Note: the PDK is modified. The flow below ran on IHP SG13G2 with a modified .lib file, in which the cells' delays, pin capacitances and power were randomly rescaled. The results are therefore not those of the original IHP SG13G2. The other PDK files (.lef, .gds, wire RC) are unchanged.

===== src/rtl/top_bus.sv =====
// top_bus: two-port packet interconnect; per-device ingress/egress FIFOs joined by a
// round-robin arbiter that moves at most one packet per clock.
module bus_fifo #(
  parameter int W     = 65,
  parameter int DEPTH = 8
) (
  input  logic         clk,
  input  logic         reset,
  input  logic         wr,
  input  logic         rd,
  input  logic [W-1:0] din,
  output logic [W-1:0] dout,
  output logic         empty,
  output logic         full
);
  localparam int AW = $clog2(DEPTH);
  localparam logic [AW:0] ONE = 1;
  logic [AW:0]  wp_q, wp_d, rp_q, rp_d;
  logic [W-1:0] mem_q [DEPTH];
  logic [W-1:0] mem_d [DEPTH];
  always_comb begin
    mem_d = mem_q;
    if (wr) mem_d[wp_q[AW-1:0]] = din;
    wp_d  = wr ? wp_q + ONE : wp_q;
    rp_d  = rd ? rp_q + ONE : rp_q;
    empty = wp_q == rp_q;
    full  = (wp_q[AW] != rp_q[AW]) && (wp_q[AW-1:0] == rp_q[AW-1:0]);
    dout  = empty ? '0 : mem_q[rp_q[AW-1:0]];
  end
  always_ff @(posedge clk or negedge reset) begin
    if (!reset) begin
      wp_q  <= '0;
      rp_q  <= '0;
      mem_q <= '{default: '0};
    end else begin
      wp_q  <= wp_d;
      rp_q  <= rp_d;
      mem_q <= mem_d;
    end
  end
endmodule

module top_bus #(
  parameter int          PCKG_SZ   = 65,
  parameter int          DEPTH     = 8,
  parameter logic [2:0]  BROADCAST = 3'b111
) (
  input  logic               clk,
  input  logic               reset,
  input  logic               push_device0,
  input  logic               push_device1,
  input  logic [PCKG_SZ-1:0] D_push_device0,
  input  logic [PCKG_SZ-1:0] D_push_device1,
  input  logic               pop_device0,
  input  logic               pop_device1,
  output logic [PCKG_SZ-1:0] D_pop_device0,
  output logic [PCKG_SZ-1:0] D_pop_device1,
  output logic               pndng_device0,
  output logic               pndng_device1
);
  logic [1:0]         push, pop, in_wr, in_rd, in_empty, in_full;
  logic [1:0]         out_wr, out_rd, out_empty, out_full, space, can;
  logic [1:0]         tgt [2];
  logic [2:0]         dest [2];
  logic [PCKG_SZ-1:0] in_din [2];
  logic [PCKG_SZ-1:0] in_head [2];
  logic [PCKG_SZ-1:0] out_head [2];
  logic [PCKG_SZ-1:0] xfer;
  logic               rr_q, rr_d, gnt, gnt_v;
  assign push      = {push_device1, push_device0};
  assign pop       = {pop_device1, pop_device0};
  assign in_din[0] = D_push_device0;
  assign in_din[1] = D_push_device1;
  assign in_wr     = push & ~in_full;
  assign out_rd    = pop & ~out_empty;
  for (genvar i = 0; i < 2; i++) begin : g_port
    bus_fifo #(.W(PCKG_SZ), .DEPTH(DEPTH)) u_in (
      .clk(clk), .reset(reset), .wr(in_wr[i]), .rd(in_rd[i]), .din(in_din[i]),
      .dout(in_head[i]), .empty(in_empty[i]), .full(in_full[i])
    );
    bus_fifo #(.W(PCKG_SZ), .DEPTH(DEPTH)) u_out (
      .clk(clk), .reset(reset), .wr(out_wr[i]), .rd(out_rd[i]), .din(xfer),
      .dout(out_head[i]), .empty(out_empty[i]), .full(out_full[i])
    );
  end
  assign D_pop_device0 = out_head[0];
  assign D_pop_device1 = out_head[1];
  assign pndng_device0 = ~out_empty[0];
  assign pndng_device1 = ~out_empty[1];
  // A full egress still accepts a write in the cycle its own device pops it.
  always_comb begin
    space = ~out_full | pop;
    for (int p = 0; p < 2; p++) begin
      dest[p] = in_head[p][PCKG_SZ-1 -: 3];
      tgt[p]  = dest[p] == 3'd0      ? 2'b01 :
                dest[p] == 3'd1      ? 2'b10 :
                dest[p] == BROADCAST ? (p == 0 ? 2'b10 : 2'b01) : 2'b00;
      can[p]  = ~in_empty[p] & ((tgt[p] & ~space) == 2'b00);
    end
    gnt_v  = |can;
    gnt    = can[rr_q] ? rr_q : ~rr_q;
    rr_d   = gnt_v ? ~gnt : rr_q;
    in_rd  = gnt_v ? 2'b01 << gnt : 2'b00;
    out_wr = gnt_v ? tgt[gnt] : 2'b00;
    xfer   = in_head[gnt];
  end
  always_ff @(posedge clk or negedge reset) begin
    if (!reset) rr_q <= 1'b0;
    else        rr_q <= rr_d;
  end
endmodule


===== config.mk =====
export PLATFORM = ihp-sg13g2
export DESIGN_NAME = top_bus
export DESIGN_NICKNAME = d
export VERILOG_FILES = /design/src/rtl/top_bus.sv
export SDC_FILE = /design/constraint.sdc
export NUM_CORES = 2
export LEC_CHECK = 0
export BUFFER_PORTS_ARGS = -buffer_cell sg13g2_buf_2
export CAP_MARGIN = 0
export CORE_ASPECT_RATIO = 2
export CORE_MARGIN = 20
export CORE_UTILIZATION = 55
export CTS_BUF_LIST = sg13g2_buf_4
export DETAILED_ROUTE_END_ITERATION = 6
export GPL_ROUTABILITY_DRIVEN = 0
export LIB_FILES = /design/modified/sg13g2_stdcell_typ_1p20V_25C.lib
export PLACE_DENSITY = 0.78
export REMOVE_ABC_BUFFERS = 1
export SETUP_SLACK_MARGIN = 0.4
export SYNTH_ARGS = -nofsm -noshare
export SYNTH_HDL_FRONTEND = slang
export SYNTH_SLANG_ARGS = --single-unit

===== constraint.sdc =====
create_clock -name clk -period 3.19 [get_ports clk]
set_clock_uncertainty 0.15 [all_clocks]
set_input_delay 0.1595 -clock clk [delete_from_list [all_inputs] [get_ports clk]]
set_output_delay 0.1595 -clock clk [all_outputs]
set_load 0.03 [all_outputs]

===== ihp-sg13g2_excerpts/config.mk =====
# Some lines of ihp-sg13g2/config.mk
# The design's config.mk overrides what is set with ?=.
export DONT_USE_CELLS += \
sg13g2_lgcp_1 \
sg13g2_sighold \
sg13g2_slgcp_1 \
sg13g2_dfrbp_2
export IO_PLACER_V ?= Metal2
export IO_PLACER_H ?= Metal3
export MIN_ROUTING_LAYER    ?= Metal2
export MAX_ROUTING_LAYER    ?= Metal5

===== ihp-sg13g2_excerpts/tech.lef =====
# Some lines of ihp-sg13g2/lef/sg13g2_tech.lef
LAYER Metal2
  TYPE ROUTING ;
  DIRECTION VERTICAL ;
  PITCH 0.48 ;
  WIDTH 0.20 ;
END Metal2
LAYER Metal3
  TYPE ROUTING ;
  DIRECTION HORIZONTAL ;
  PITCH 0.42 ;
  WIDTH 0.20 ;
END Metal3
LAYER Metal4
  TYPE ROUTING ;
  DIRECTION VERTICAL ;
  PITCH 0.48 ;
  WIDTH 0.20 ;
END Metal4
LAYER Metal5
  TYPE ROUTING ;
  DIRECTION HORIZONTAL ;
  PITCH 0.42 ;
  WIDTH 0.20 ;
END Metal5
# Some lines of ihp-sg13g2/lef/sg13g2_stdcell.lef
SITE CoreSite
  CLASS CORE ;
  SIZE 0.48 BY 3.78 ;
END CoreSite

===== ihp-sg13g2_excerpts/setRC.tcl =====
# Some lines of ihp-sg13g2/setRC.tcl
# Resistance in kohm and capacitance in pF, per um of wire. Final timing uses extracted values instead.
set_layer_rc -layer Metal2 -resistance 2.53519E-03 -capacitance 1.69121E-04
set_layer_rc -layer Metal3 -resistance 1.54329E-03 -capacitance 1.82832E-04
set_layer_rc -layer Metal4 -resistance 6.31424E-04 -capacitance 1.66454E-04
set_layer_rc -layer Metal5 -resistance 6.84051E-04 -capacitance 8.57431E-05
set_wire_rc -signal -resistance 2.07259E-03 -capacitance 1.73072E-04
set_wire_rc -clock -resistance 2.48603E-03 -capacitance 1.44812E-04

===== ihp-sg13g2_excerpts/modified/cells.lib =====
/* modified .lib (not the original values) */
/* Excerpt of the modified library that the flow read. Cells: for some kinds of gate, the type with
   the most total area after synthesis. Some cells of the worst setup path after synthesis are
   included. Delay tables are given for some arcs of that path, cut to the rows and columns near its
   slews and loads. Where several tables fit an arc's edges, the slowest sets its delay; tables that
   set no delay on this path are left out. Further tables are examples, with their first few index
   points only. Other cells, attributes and tables are omitted. */
/* /design/modified/sg13g2_stdcell_typ_1p20V_25C.lib (modified) */
library (sg13g2_stdcell_typ_1p20V_25C) {
  delay_model : table_lookup;
  capacitive_load_unit (1,pf);
  leakage_power_unit : "1pW";
  time_unit : "1ns";
  voltage_unit : "1V";
  nom_voltage : 1.2;
  power_lut_template (POWER_7x7ds1) {
    variable_1 : input_transition_time;
    variable_2 : total_output_net_capacitance;
  }
  lu_table_template (TIMING_DELAY_7x7ds1) {
    variable_1 : input_net_transition;
    variable_2 : total_output_net_capacitance;
  }
  power_lut_template (passive_POWER_7x1ds1) {
    variable_1 : input_transition_time;
  }
  cell (sg13g2_a21oi_1) {
    area : 9.072;
    cell_leakage_power : 132.793;
    pin (Y) {
      direction : "output";
      function : "!((A1*A2)+B1)";
    }
    pin (A1) {
      direction : "input";
      capacitance : 0.00358656;
      rise_capacitance : 0.00355324;
      fall_capacitance : 0.00361988;
    }
    pin (A2) {
      direction : "input";
      capacitance : 0.00362889;
      rise_capacitance : 0.00368403;
      fall_capacitance : 0.00357376;
    }
    pin (B1) {
      direction : "input";
      capacitance : 0.00342517;
      rise_capacitance : 0.00350907;
      fall_capacitance : 0.00334127;
    }
  }
  cell (sg13g2_a221oi_1) {
    area : 14.5152;
    pin (Y) {
      direction : "output";
      function : "!((A1*A2)+(B1*B2)+C1)";
      timing () {
        related_pin : "B1";
        timing_sense : negative_unate;
        timing_type : combinational;
        when : "(A1 * !A2 * B2 * !C1)";
        cell_rise (TIMING_DELAY_7x7ds1) {
          index_1 ("0.0186, 0.0966, 0.174");
          index_2 ("0.001, 0.0234, 0.039");
          values ( \
            "0.112614, 0.349554, 0.511869", \
            "0.144084, 0.384621, 0.54764", \
            "0.167071, 0.415262, 0.578691" \
          );
        }
      }
    }
    pin (A1) {
      direction : "input";
      capacitance : 0.00353019;
      rise_capacitance : 0.00350009;
      fall_capacitance : 0.0035603;
    }
    pin (A2) {
      direction : "input";
      capacitance : 0.00357294;
      rise_capacitance : 0.0036304;
      fall_capacitance : 0.00351549;
    }
    pin (B1) {
      direction : "input";
      capacitance : 0.00348019;
      rise_capacitance : 0.00347029;
      fall_capacitance : 0.00349009;
    }
    pin (B2) {
      direction : "input";
      capacitance : 0.0035945;
      rise_capacitance : 0.00367145;
      fall_capacitance : 0.00351757;
    }
    pin (C1) {
      direction : "input";
      capacitance : 0.00339852;
      rise_capacitance : 0.00349071;
      fall_capacitance : 0.00330633;
    }
  }
  cell (sg13g2_and2_1) {
    area : 9.072;
    cell_leakage_power : 152.747;
    pin (X) {
      direction : "output";
      function : "(A*B)";
      timing () {
        related_pin : "A";
        timing_sense : positive_unate;
        timing_type : combinational;
        cell_rise (TIMING_DELAY_7x7ds1) {
          index_1 ("0.0186, 0.0966");
          index_2 ("0.001, 0.0234, 0.039");
          values ( \
            "0.10475, 0.21343, 0.28248", \
            "0.15561, 0.265827, 0.334758" \
          );
        }
      }
    }
    pin (A) {
      direction : "input";
      capacitance : 0.00343246;
      rise_capacitance : 0.0034349;
      fall_capacitance : 0.00343;
    }
    pin (B) {
      direction : "input";
      capacitance : 0.00342376;
      rise_capacitance : 0.00349583;
      fall_capacitance : 0.0033517;
    }
  }
  cell (sg13g2_buf_16) {
    area : 45.36;
    cell_leakage_power : 1108.31;
    pin (X) {
      direction : "output";
      function : "A";
      internal_power () {
        related_pin : "A";
        rise_power (POWER_7x7ds1) {
          index_1 ("0.0186, 0.0966, 0.174");
          index_2 ("0.001, 0.3744, 0.624");
          values ( \
            "0.0798398, 0.0888484, 0.0894489", \
            "0.0785843, 0.0848371, 0.0869122", \
            "0.0798632, 0.0834668, 0.0840879" \
          );
        }
      }
    }
    pin (A) {
      direction : "input";
      capacitance : 0.0225059;
      rise_capacitance : 0.0228833;
      fall_capacitance : 0.0221285;
    }
  }
  cell (sg13g2_buf_8) {
    area : 23.5872;
    pin (X) {
      direction : "output";
      function : "A";
      timing () {
        related_pin : "A";
        timing_sense : positive_unate;
        timing_type : combinational;
        cell_fall (TIMING_DELAY_7x7ds1) {
          index_1 ("0.174, 0.3294");
          index_2 ("0.001, 0.1872");
          values ( \
            "0.189904, 0.294658", \
            "0.244224, 0.356408" \
          );
        }
      }
    }
    pin (A) {
      direction : "input";
      capacitance : 0.0113068;
      rise_capacitance : 0.0114957;
      fall_capacitance : 0.011118;
    }
  }
  cell (sg13g2_dfrbpq_1) {
    area : 48.9888;
    cell_leakage_power : 454.359;
    pin (Q) {
      direction : "output";
      function : "IQ";
      timing () {
        related_pin : "CLK";
        timing_sense : non_unate;
        timing_type : rising_edge;
        cell_rise (TIMING_DELAY_7x7ds1) {
          index_1 ("0.0186, 0.0966");
          index_2 ("0.001, 0.0234");
          values ( \
            "0.168817, 0.23928", \
            "0.209394, 0.280478" \
          );
        }
      }
    }
    pin (CLK) {
      direction : "input";
      capacitance : 0.00285277;
      rise_capacitance : 0.00305843;
      fall_capacitance : 0.00261283;
      internal_power () {
        rise_power (passive_POWER_7x1ds1) {
          index_1 ("0.0186, 0.0966");
          values ( \
            "0.0110468, 0.0106605" \
          );
        }
      }
    }
    pin (D) {
      direction : "input";
      capacitance : 0.00146221;
      rise_capacitance : 0.00145182;
      fall_capacitance : 0.00147261;
    }
    pin (RESET_B) {
      direction : "input";
      capacitance : 0.00523926;
      rise_capacitance : 0.00524949;
      fall_capacitance : 0.00523073;
    }
    ff (IQ,IQN) {
      clear : "RESET_B'";
      clocked_on : "CLK";
      next_state : "D";
    }
  }
  cell (sg13g2_inv_1) {
    area : 5.4432;
    cell_leakage_power : 94.5048;
    pin (Y) {
      direction : "output";
      function : "!(A)";
      timing () {
        related_pin : "A";
        timing_sense : negative_unate;
        timing_type : combinational;
        cell_rise (TIMING_DELAY_7x7ds1) {
          index_1 ("0.0186, 0.0966, 0.174");
          index_2 ("0.001, 0.0234, 0.039");
          values ( \
            "0.0359882, 0.14857, 0.22424", \
            "0.0697084, 0.222913, 0.301598", \
            "0.0865538, 0.281803, 0.369665" \
          );
        }
      }
    }
    pin (A) {
      direction : "input";
      capacitance : 0.0040431;
      rise_capacitance : 0.00411607;
      fall_capacitance : 0.00397015;
    }
  }
  cell (sg13g2_mux2_1) {
    area : 18.144;
    cell_leakage_power : 270.973;
    pin (X) {
      direction : "output";
      function : "(!S*A0)+(S*A1)";
      internal_power () {
        related_pin : "S";
        rise_power (POWER_7x7ds1) {
          index_1 ("0.0186, 0.0966, 0.174");
          index_2 ("0.001, 0.0234, 0.039");
          values ( \
            "0.00735218, 0.00766047, 0.00768274", \
            "0.0072782, 0.00757085, 0.00761816", \
            "0.00725293, 0.00748823, 0.00753813" \
          );
        }
      }
    }
    pin (A0) {
      direction : "input";
      capacitance : 0.00422644;
      rise_capacitance : 0.00429098;
      fall_capacitance : 0.00416188;
    }
    pin (A1) {
      direction : "input";
      capacitance : 0.00438461;
      rise_capacitance : 0.00444889;
      fall_capacitance : 0.00432033;
    }
    pin (S) {
      direction : "input";
      capacitance : 0.00767647;
      rise_capacitance : 0.00774682;
      fall_capacitance : 0.00760613;
    }
  }
  cell (sg13g2_mux2_2) {
    area : 19.9584;
    pin (X) {
      direction : "output";
      function : "(!S*A0)+(S*A1)";
      timing () {
        related_pin : "A1";
        timing_sense : positive_unate;
        timing_type : combinational;
        cell_fall (TIMING_DELAY_7x7ds1) {
          index_1 ("0.0186, 0.0966, 0.174");
          index_2 ("0.001, 0.0468");
          values ( \
            "0.183842, 0.322808", \
            "0.235971, 0.375484", \
            "0.279487, 0.422184" \
          );
        }
      }
    }
    pin (A0) {
      direction : "input";
      capacitance : 0.00421356;
      rise_capacitance : 0.00427356;
      fall_capacitance : 0.00415355;
    }
    pin (A1) {
      direction : "input";
      capacitance : 0.00437041;
      rise_capacitance : 0.00443062;
      fall_capacitance : 0.0043102;
    }
    pin (S) {
      direction : "input";
      capacitance : 0.00766411;
      rise_capacitance : 0.00773467;
      fall_capacitance : 0.00759354;
    }
  }
  cell (sg13g2_nand2_1) {
    area : 7.2576;
    cell_leakage_power : 56.8719;
    pin (Y) {
      direction : "output";
      function : "!(A*B)";
    }
    pin (A) {
      direction : "input";
      capacitance : 0.00346312;
      rise_capacitance : 0.00351317;
      fall_capacitance : 0.00341306;
    }
    pin (B) {
      direction : "input";
      capacitance : 0.00357374;
      rise_capacitance : 0.00371524;
      fall_capacitance : 0.00343224;
    }
  }
  cell (sg13g2_nand4_1) {
    area : 10.8864;
    pin (Y) {
      direction : "output";
      function : "!(A*B*C*D)";
      timing () {
        related_pin : "D";
        timing_sense : negative_unate;
        timing_type : combinational;
        cell_fall (TIMING_DELAY_7x7ds1) {
          index_1 ("0.0186, 0.0966");
          index_2 ("0.001, 0.0234, 0.039");
          values ( \
            "0.128582, 0.40438, 0.59433", \
            "0.168631, 0.449477, 0.639987" \
          );
        }
      }
    }
    pin (A) {
      direction : "input";
      capacitance : 0.00344524;
      rise_capacitance : 0.00348296;
      fall_capacitance : 0.0034075;
    }
    pin (B) {
      direction : "input";
      capacitance : 0.00361241;
      rise_capacitance : 0.00372838;
      fall_capacitance : 0.00349643;
    }
    pin (C) {
      direction : "input";
      capacitance : 0.00363488;
      rise_capacitance : 0.0037661;
      fall_capacitance : 0.00350366;
    }
    pin (D) {
      direction : "input";
      capacitance : 0.00359921;
      rise_capacitance : 0.00374552;
      fall_capacitance : 0.0034529;
    }
  }
  cell (sg13g2_nor2_1) {
    area : 7.2576;
    cell_leakage_power : 76.2896;
    pin (Y) {
      direction : "output";
      function : "!(A+B)";
      timing () {
        related_pin : "A";
        timing_sense : negative_unate;
        timing_type : combinational;
        cell_rise (TIMING_DELAY_7x7ds1) {
          index_1 ("0.0186, 0.0966, 0.174");
          index_2 ("0.001, 0.0234");
          values ( \
            "0.0461427, 0.190209", \
            "0.0721717, 0.224444", \
            "0.0863148, 0.254316" \
          );
        }
      }
    }
    pin (A) {
      direction : "input";
      capacitance : 0.00337515;
      rise_capacitance : 0.00334352;
      fall_capacitance : 0.00340679;
    }
    pin (B) {
      direction : "input";
      capacitance : 0.00324016;
      rise_capacitance : 0.00332197;
      fall_capacitance : 0.00315833;
    }
  }
  cell (sg13g2_o21ai_1) {
    area : 9.072;
    cell_leakage_power : 178.562;
    pin (Y) {
      direction : "output";
      function : "!((A1+A2)*B1)";
      timing () {
        related_pin : "A1";
        timing_sense : negative_unate;
        timing_type : combinational;
        cell_rise (TIMING_DELAY_7x7ds1) {
          index_1 ("0.0186, 0.0966");
          index_2 ("0.001, 0.0234");
          values ( \
            "0.0975886, 0.326495", \
            "0.139209, 0.373807" \
          );
        }
      }
    }
    pin (A1) {
      direction : "input";
      capacitance : 0.0052259;
      rise_capacitance : 0.00536948;
      fall_capacitance : 0.00508233;
    }
    pin (A2) {
      direction : "input";
      capacitance : 0.00517793;
      rise_capacitance : 0.00546769;
      fall_capacitance : 0.00488817;
    }
    pin (B1) {
      direction : "input";
      capacitance : 0.00497493;
      rise_capacitance : 0.00511441;
      fall_capacitance : 0.00483544;
    }
  }
  cell (sg13g2_or4_1) {
    area : 14.5152;
    cell_leakage_power : 99.2872;
    pin (X) {
      direction : "output";
      function : "(A+B+C+D)";
      timing () {
        related_pin : "B";
        timing_sense : positive_unate;
        timing_type : combinational;
        cell_rise (TIMING_DELAY_7x7ds1) {
          index_1 ("0.0186, 0.0966, 0.174");
          index_2 ("0.001, 0.0234");
          values ( \
            "0.0734466, 0.14854", \
            "0.118936, 0.19442", \
            "0.150106, 0.226899" \
          );
        }
      }
    }
    pin (A) {
      direction : "input";
      capacitance : 0.00266549;
      rise_capacitance : 0.00267905;
      fall_capacitance : 0.00265192;
    }
    pin (B) {
      direction : "input";
      capacitance : 0.00257206;
      rise_capacitance : 0.00260822;
      fall_capacitance : 0.00253592;
    }
    pin (C) {
      direction : "input";
      capacitance : 0.00253832;
      rise_capacitance : 0.00259083;
      fall_capacitance : 0.00248582;
    }
    pin (D) {
      direction : "input";
      capacitance : 0.00245376;
      rise_capacitance : 0.00256117;
      fall_capacitance : 0.00234635;
    }
  }
  cell (sg13g2_xnor2_1) {
    area : 14.5152;
    cell_leakage_power : 243.459;
    pin (Y) {
      direction : "output";
      function : "!(A^B)";
      timing () {
        related_pin : "B";
        timing_sense : positive_unate;
        timing_type : combinational;
        when : "A";
        cell_fall (TIMING_DELAY_7x7ds1) {
          index_1 ("0.0186, 0.0966, 0.174");
          index_2 ("0.001, 0.0234");
          values ( \
            "0.112946, 0.256208", \
            "0.163214, 0.310265", \
            "0.195854, 0.344722" \
          );
        }
      }
    }
    pin (A) {
      direction : "input";
      capacitance : 0.00567801;
      rise_capacitance : 0.00571153;
      fall_capacitance : 0.00564449;
    }
    pin (B) {
      direction : "input";
      capacitance : 0.00513919;
      rise_capacitance : 0.00516071;
      fall_capacitance : 0.00511768;
    }
  }
}

(results with the modified .lib)
# Word level (Yosys, flattened, before mapping)
# Cells that the tools add are included.
dict set report totals {
  ff_bits 2113
  out_inout_bits 132
  wordCells 164
  inputBits 136
}
dict set report op_classes {
  add_sub_neg 8
  shifts 1
  n_lt_le_gt_ge 14
  n_reduce_logical 13
  n_bitwise 26
  eq_ne 16
  n_mux 45
}
# op count
set ops {}
lappend ops {{bitwise mux 520 bit} 4}
lappend ops {{2-to-1 mux 65 bit} 19}
lappend ops {{binary-select mux 65 bit (select 3 bit)} 4}
lappend ops {{demux 65 bit (select 3 bit)} 4}
lappend ops {{adder 4 x 1 -> 4 bit (second input constant)} 8}
lappend ops {{greater-or-equal comparator 4 bit (second input constant)} 8}
lappend ops {{NOT 3 -> 4 bit} 8}
lappend ops {{2-to-1 mux 2 bit} 10}
lappend ops {{== test 4 bit} 4}
lappend ops {{less-than comparator 4 x 1 -> 1 bit (second input constant)} 4}
lappend ops {{== test 3 bit} 4}
lappend ops {{AND 2 bit} 4}
lappend ops {{logical AND 1 bit} 8}
lappend ops {{NOT 2 bit} 4}
lappend ops {{== test 3 x 1 -> 1 bit (second input constant)} 2}
lappend ops {{== test 3 bit (second input constant)} 2}
lappend ops {{zero test 3 bit} 2}
lappend ops {{NOT 1 bit} 6}
lappend ops {{zero test 2 bit} 2}
lappend ops {{2-to-1 mux 1 bit} 4}
lappend ops {{!= test 1 bit} 4}
lappend ops {{AND 1 bit} 2}
lappend ops {{greater-or-equal comparator 2 bit (second input constant)} 1}
lappend ops {{less-than comparator 1 x 2 -> 1 bit (second input constant)} 1}
lappend ops {{4 further kinds} 4}

# Longest topological paths before layout
dict set report logic_depth {
  depth_word 20
  mapped_depth 16
  ltp_nobuf 7
}

# Hierarchy
# From an unflattened synthesis, not the netlist that was laid out.
dict set report unflattened {
  hier_cells 6716
  area_unflattened_um2 186743.5
}
# module instances cells_per_inst area_each_um2
set by_module_without_submodules {}
lappend by_module_without_submodules {{bus_fifo (g_port[0].u_in ...)} 3 1653 46205.5}
lappend by_module_without_submodules {{bus_fifo (g_port[1].u_out)} 1 1653 46325.3}
lappend by_module_without_submodules {top_bus 1 104 1801.7}

# Worst setup path after synthesis
# Ideal clock, no wire load.
dict set report synth_path {
  path_kind {register to register}
  from {register g_port[0].u_in.rp_q[0]}
  to {register g_port[0].u_out.mem_q[319] in the netlist's numbering}
  n_path_buf 7
  path_slack_ns -0.210
  period_less_slack_ns 3.400
  arrival_ns 3.111
  path_stages_with_launch 15
  required_ns 2.901
  cell_sequence {dfrbpq_1 -> buf_16 -> buf_16 -> mux4_1 -> mux2_2 -> xnor2_1 -> a221oi_1 -> buf_4 -> buf_16 -> buf_16 -> or4_1 -> nand4_1 -> buf_8 -> buf_16 -> mux2_1}
}
dict set report synth_via {
  elab_chain_len 20
  elab_cells_between_ends 29
  classes_between {eq/ne (3); mux (18); bitwise (5); reduce/logical (3)}
}
# element line
set synth_rtl {}
lappend synth_rtl {{start: declaration} 18} ;# logic [AW:0] wp_q, wp_d, rp_q, rp_d;
lappend synth_rtl {{start signal: assignment} 37} ;# rp_q <= rp_d;
lappend synth_rtl {{NOT 3 -> 4 bit (implied by the code)} 28} ;# dout = empty ? '0 : mem_q[rp_q[AW-1:0]];
lappend synth_rtl {{binary-select mux 65 bit (select 3 bit)} 28}
lappend synth_rtl {{2-to-1 mux 65 bit (implied by the code) (2 in series)} 28}
lappend synth_rtl {{2-to-1 mux 65 bit} 28}
lappend synth_rtl {{== test 3 bit} 97} ;# dest[p] == BROADCAST ? (p == 0 ? 2'b10 : 2'b01) : 2'b00;
lappend synth_rtl {{2-to-1 mux 2 bit} 97}
lappend synth_rtl {{2-to-1 mux 2 bit} 96} ;# dest[p] == 3'd1 ? 2'b10 :
lappend synth_rtl {{2-to-1 mux 2 bit} 95} ;# tgt[p] = dest[p] == 3'd0 ? 2'b01 :
lappend synth_rtl {{AND 2 bit} 98} ;# can[p] = ~in_empty[p] & ((tgt[p] & ~space) == 2'b00);
lappend synth_rtl {{zero test 2 bit} 98}
lappend synth_rtl {{AND 1 bit} 98}
lappend synth_rtl {{2-to-1 mux 1 bit (implied by the code) (2 in series)} 101} ;# gnt = can[rr_q] ? rr_q : ~rr_q;
lappend synth_rtl {{2-to-1 mux 1 bit} 101}
lappend synth_rtl {{NOT 1 -> 2 bit (implied by the code)} {104, 105}}
lappend synth_rtl {{2-to-1 mux 65 bit (implied by the code) or 2-to-1 mux 2 bit (tied branches) (3 in series)} {105, 104}}
lappend synth_rtl {{bitwise mux 520 bit or 2-to-1 mux 2 bit (tied branches)} {23, 104}}
lappend synth_rtl {{end signal: assignment} 38} ;# mem_q <= mem_d;
lappend synth_rtl {{end: declaration} 19} ;# logic [W-1:0] mem_q [DEPTH];
# Parallel ways exist; a longest one is shown, timed or not. The select of a mux whose other input is x is not followed.
# A chain may end at the register's enable or synchronous reset.

# Final worst setup path
dict set report layout_path {
  from {register g_port[0].u_out.rp_q[1]}
  to {register g_port[0].u_out.mem_q[366] in the netlist's numbering}
}
dict set report layout_via {
  elab_chain_len 16
  elab_cells_between_ends 24
  classes_between {eq/ne (1); mux (11); bitwise (8); reduce/logical (4)}
}
# element line
set layout_rtl {}
lappend layout_rtl {{start: declaration} 18}
lappend layout_rtl {{start signal: assignment} 37}
lappend layout_rtl {{== test 3 bit (*)} 27} ;# full = (wp_q[AW] != rp_q[AW]) && (wp_q[AW-1:0] == rp_q[AW-1:0]);
lappend layout_rtl {{logical AND 1 bit (*)} 27}
lappend layout_rtl {{NOT 2 bit (*)} 92} ;# space = ~out_full | pop;
lappend layout_rtl {{OR 2 bit (*)} 92}
lappend layout_rtl {{NOT 2 bit (*)} 98}
lappend layout_rtl {{AND 2 bit} 98}
lappend layout_rtl {{zero test 2 bit} 98}
lappend layout_rtl {{AND 1 bit} 98}
lappend layout_rtl {{2-to-1 mux 1 bit (implied by the code) (2 in series)} 101}
lappend layout_rtl {{2-to-1 mux 1 bit} 101}
lappend layout_rtl {{NOT 1 -> 2 bit (implied by the code)} {104, 105}}
lappend layout_rtl {{2-to-1 mux 65 bit (implied by the code) or 2-to-1 mux 2 bit (tied branches) (3 in series)} {105, 104}}
lappend layout_rtl {{bitwise mux 520 bit or 2-to-1 mux 2 bit (tied branches)} {23, 104}}
# Every way passes the cells marked *; elsewhere a longest branch is shown, timed or not. The select of a mux whose other input is x is not followed.

# The excerpt's cells in the synthesized netlist
# cell_type count area_um2
set synth_cell_usage {}
lappend synth_cell_usage {dfrbpq_1 2113 103513.3}
lappend synth_cell_usage {mux2_1 2075 37648.8}
lappend synth_cell_usage {buf_16 80 3628.8}
lappend synth_cell_usage {buf_8 131 3089.9}
lappend synth_cell_usage {nand2_1 342 2482.1}
lappend synth_cell_usage {a21oi_1 270 2449.4}
lappend synth_cell_usage {nand4_1 132 1437.0}
lappend synth_cell_usage {or4_1 63 914.5}
lappend synth_cell_usage {o21ai_1 87 789.3}
lappend synth_cell_usage {and2_1 75 680.4}
lappend synth_cell_usage {nor2_1 84 609.6}
lappend synth_cell_usage {xnor2_1 36 522.5}
lappend synth_cell_usage {a221oi_1 6 87.1}
lappend synth_cell_usage {inv_1 13 70.8}
lappend synth_cell_usage {mux2_2 3 59.9}
lappend synth_cell_usage {{types not in the excerpt (21)} 1409 28333.6}
lappend synth_cell_usage {{all cells} 6919 186317.1}

# Worst setup path after synthesis, arc by arc
# Ideal clock, no wire load.
dict set report synth_launch {
  path_kind {register to register}
  launch_clk_at_ns 0.0000
}
# cell_type pins edges input_transition_ns fanout load_cap_pF cell_delay_ns out_arrival_ns
set synth_path_arcs {}
lappend synth_path_arcs {dfrbpq_1 CLK->Q rise->rise 0.0000 1 0.0229 0.2278 0.2278}
lappend synth_path_arcs {buf_16 A->X rise->rise 0.1092 4 0.0677 0.1688 0.3967}
lappend synth_path_arcs {buf_16 A->X rise->rise 0.0524 9 0.0691 0.1306 0.5272}
lappend synth_path_arcs {mux4_1 S0->X rise->fall 0.0493 1 0.0043 0.3491 0.8764}
lappend synth_path_arcs {mux2_2 A1->X fall->fall 0.0668 3 0.0110 0.2464 1.1227}
lappend synth_path_arcs {xnor2_1 B->Y fall->fall 0.0770 4 0.0140 0.2354 1.3581}
lappend synth_path_arcs {a221oi_1 B1->Y fall->rise 0.1646 1 0.0051 0.2095 1.5676}
lappend synth_path_arcs {buf_4 A->X rise->rise 0.1583 3 0.0573 0.2796 1.8472}
lappend synth_path_arcs {buf_16 A->X rise->rise 0.1161 9 0.1718 0.2042 2.0514}
lappend synth_path_arcs {buf_16 A->X rise->rise 0.0898 10 0.0340 0.1474 2.1988}
lappend synth_path_arcs {or4_1 B->X rise->rise 0.0390 1 0.0038 0.0946 2.2934}
lappend synth_path_arcs {nand4_1 D->Y rise->fall 0.0370 1 0.0111 0.2632 2.5565}
lappend synth_path_arcs {buf_8 A->X fall->fall 0.2592 7 0.0471 0.2466 2.8032}
lappend synth_path_arcs {buf_16 A->X fall->fall 0.0646 10 0.0418 0.1403 2.9435}
lappend synth_path_arcs {mux2_1 A0->X fall->fall 0.0384 1 0.0015 0.1676 3.1111}
dict set report synth_path_end {
  arrival_ns 3.1111
  required_ns 2.9015
  path_slack_ns -0.2097
}

(results with the modified .lib)
==> flow_summary.json <==
{
  "ys.flop_type": "dfrbpq_1",
  "grtUsageTotal_pct": 12.6,
  "start_util_pct": 55.2,
  "grt.overflow.total": 0,
  "finalWirelength_um": 402000,
  "finalHoldViolCount": 0,
  "yosysSeqAreaShare_pct": 55.6,
  "htree_levels": 6,
  "dieArea_um2": 390000,
  "worst_hold_slack_ns": 0.216,
  "wl_per_cell_um": 44.2,
  "slew_headroom_pct": 68.9,
  "yosys.area.top_type": "dfrbpq_1",
  "finalWorstSetupSlack_ns": -0.798,
  "num_rows": 217,
  "syn_area_per_cell_um2": 26.9,
  "violations": "setup timing",
  "endpoint_kind": "flip-flop",
  "synth_cell_types": 36,
  "dr_total_vias": 67841,
  "dieHeight_um": 863,
  "place_area_um2": 199000,
  "core_area_um2": 337000,
  "worstPathArrival_ns": 4.87,
  "antenna_found_initial": 8,
  "drc": 0,
  "dr.first_iter.drc_count": 4578,
  "syn_area_um2": 186000,
  "period_share_pct": 125,
  "grt_max_degree": 9,
  "ant_nets": 0,
  "min_path_type": "flip-flop to flip-flop",
  "rsz0062_at_grt": "yes",
  "synth_top_area_share_pct": 55.6,
  "synth-seq-cells": 2113,
  "cts_tree": "built",
  "finalNetCount": 9154,
  "vias_per_cell": 7.46,
  "cts_buffer_depth": 4,
  "p_leak_nw": 10100,
  "clk_latency_ns": 1.22,
  "numCtsBuffers": 342,
  "dpl.cell_count": 8154,
  "path_class": "flip-flop to flip-flop",
  "tightestPinTransition_ns": 0.779,
  "hpwl_um": 292000,
  "final_cell_mix": "dfrbpq_1, mux2_1, buf_1, buf_4, buf_8",
  "drv_fanout": 0,
  "synth_cells": 6919,
  "ys_warn_count": 1,
  "max-vdd-ir-drop_mv": 13.1,
  "status": "complete, but fails checks",
  "power.density_nw_per_um2": 587,
  "cts-root-buf": "buf_4",
  "fillers": 13396,
  "crit_start": "g_port[0].u_out.rp_q[1]",
  "worstHoldStart": "g_port[1].u_in.wp_q[3]",
  "area_growth_pct": 20.4,
  "slew_violations": 0,
  "crit_required_ns": 4.07,
  "taps": 0,
  "drv_cap": 0,
  "final_common_cell": "dfrbpq_1",
  "post-place-ws_ns": -1.08,
  "io_pins": 268,
  "tns_ns": -731.49,
  "fin_cells": 9099,
  "start_kind": "flip-flop",
  "grt_first_pass_wirelength_um": 576000,
  "clk_pin_slew_ns": 0.10,
  "worstPathMaxFanout": 7,
  "first_pass_iters": 5,
  "final_layout_size_suffix_gt1_share_pct": 22.9,
  "port_buffers": 267,
  "post-route-min-period_ns": 3.99,
  "max_freq_ghz": 0.251,
  "cts.sinks": 2113,
  "synth_area_leaders": "dfrbpq_1, mux2_1, mux4_1",
  "die_w_um": 452,
  "r2r-start": "g_port[0].u_out.rp_q[1]",
  "stdcell_area_um2": 224000,
  "setup_violations": 1710,
  "first_global_vias": 69790
}
## sequential cells by signal, summed over array words and instances (netlist names)
register / flops
g_port.u_in.mem_q: 1040
g_port.u_out.mem_q: 1040
g_port.u_in.rp_q: 8
g_port.u_in.wp_q: 8
g_port.u_out.rp_q: 8
g_port.u_out.wp_q: 8
rr_q: 1
## final timing paths
check | end | slack, ns | cells after the start
min in group asynchronous | g_port[0].u_out.mem_q[247] | 0.49 | 3
max in group asynchronous | g_port[0].u_in.mem_q[362] | 0.87 | 8
worst min register to register | g_port[1].u_in.wp_q[3] | 0.22 | 1
worst max-delay path | g_port[0].u_out.mem_q[366] | -0.80 | 15
worst max register to register | g_port[0].u_out.mem_q[366] | -0.80 | 15
worst min-delay path | g_port[1].u_in.wp_q[3] | 0.22 | 1
## cells by family (layout without fill, tap and decap cells)
family	count (synthesis)	in the layout	share of synthesized area (%)
buf+inv	848	3027	6.83
simple gates	942	942	4.53
flops	2113	2113	55.6
other cells	0	1	0
mux	2598	2598	30.9
compound gates	371	371	1.84
xor+xnor	47	47	0.366
## Yosys cell counts (all sizes together), types with 2 or more instances
cell type,number
dfrbpq,2113
mux2,2078
buf,835
mux4,520
nand2,343
a21oi,275
nand4,132
o21ai,87
nor2,84
nand3,77
and2,75
nand2b,73
nor2b,67
or4,63
xnor2,36
inv,13
xor2,11
nor3,8
and3,7
a221oi,6
nand3b,5
nor4,4
a21o,2
or3,2
## metal layers
layer	wire length, um	global-route usage (%)	part of all wire, %
Metal5	214	0	0.053
Metal3	150000	16.8	37
Metal4	23500	0.975	5.8
Metal2	229000	34.4	57
## layout make-up
class,instances,area [um2],share of cell area (%)
Clock inverter,25,138,0.0615
Multi-Input combinational cell,3958,70900,31.6
Antenna cell,1,5.44,0.00243
Sequential cell,2113,104000,46.1
Inverter,13,83.5,0.0372
Clock buffer,399,5790,2.58
Timing Repair Buffer,2590,44000,19.6
## per-stage QoR
stage / util [%] / total power [mW]
floorplan: - / 91.7
global placement: 59.1 / 107
detailed placement: 59.1 / 109
CTS: 65.3 / 127
global route: 66.5 / 136
finish: 66.5 / 132
## where the power goes
group          internal, mW  total (mW)  switching [mW]
sequential             51.0        56.4            5.38
clock                  5.02        11.5            6.52
combinational          35.0        63.8            28.8
total                  91.0         132            40.7
## worst max-delay path: stages, from the launching register on
cell and delay [ns]:
dfrbpq_2 0.26, xnor2_1 0.29, and3_2 0.36, buf_1 0.15
buf_1 0.21, and3_2 0.30, buf_1 0.13, a22oi_1 0.12
buf_8 0.22, buf_16 0.17, buf_16 0.13, nand4_1 0.08
nand4_1 0.49, buf_4 0.36, buf_8 0.19, mux2_1 0.21
## repair_timing
action | 4_1_cts | 5_1_grt
gates resized for setup | 1032 | 263
hold buffers | 269 | 2
setup buffers | 180 | 69
pin swaps | 69 | 55
setup endpoints to repair | 2231 | 2232
hold endpoints to repair | 1064 | 2
Power figures use the tool's default switching activity.
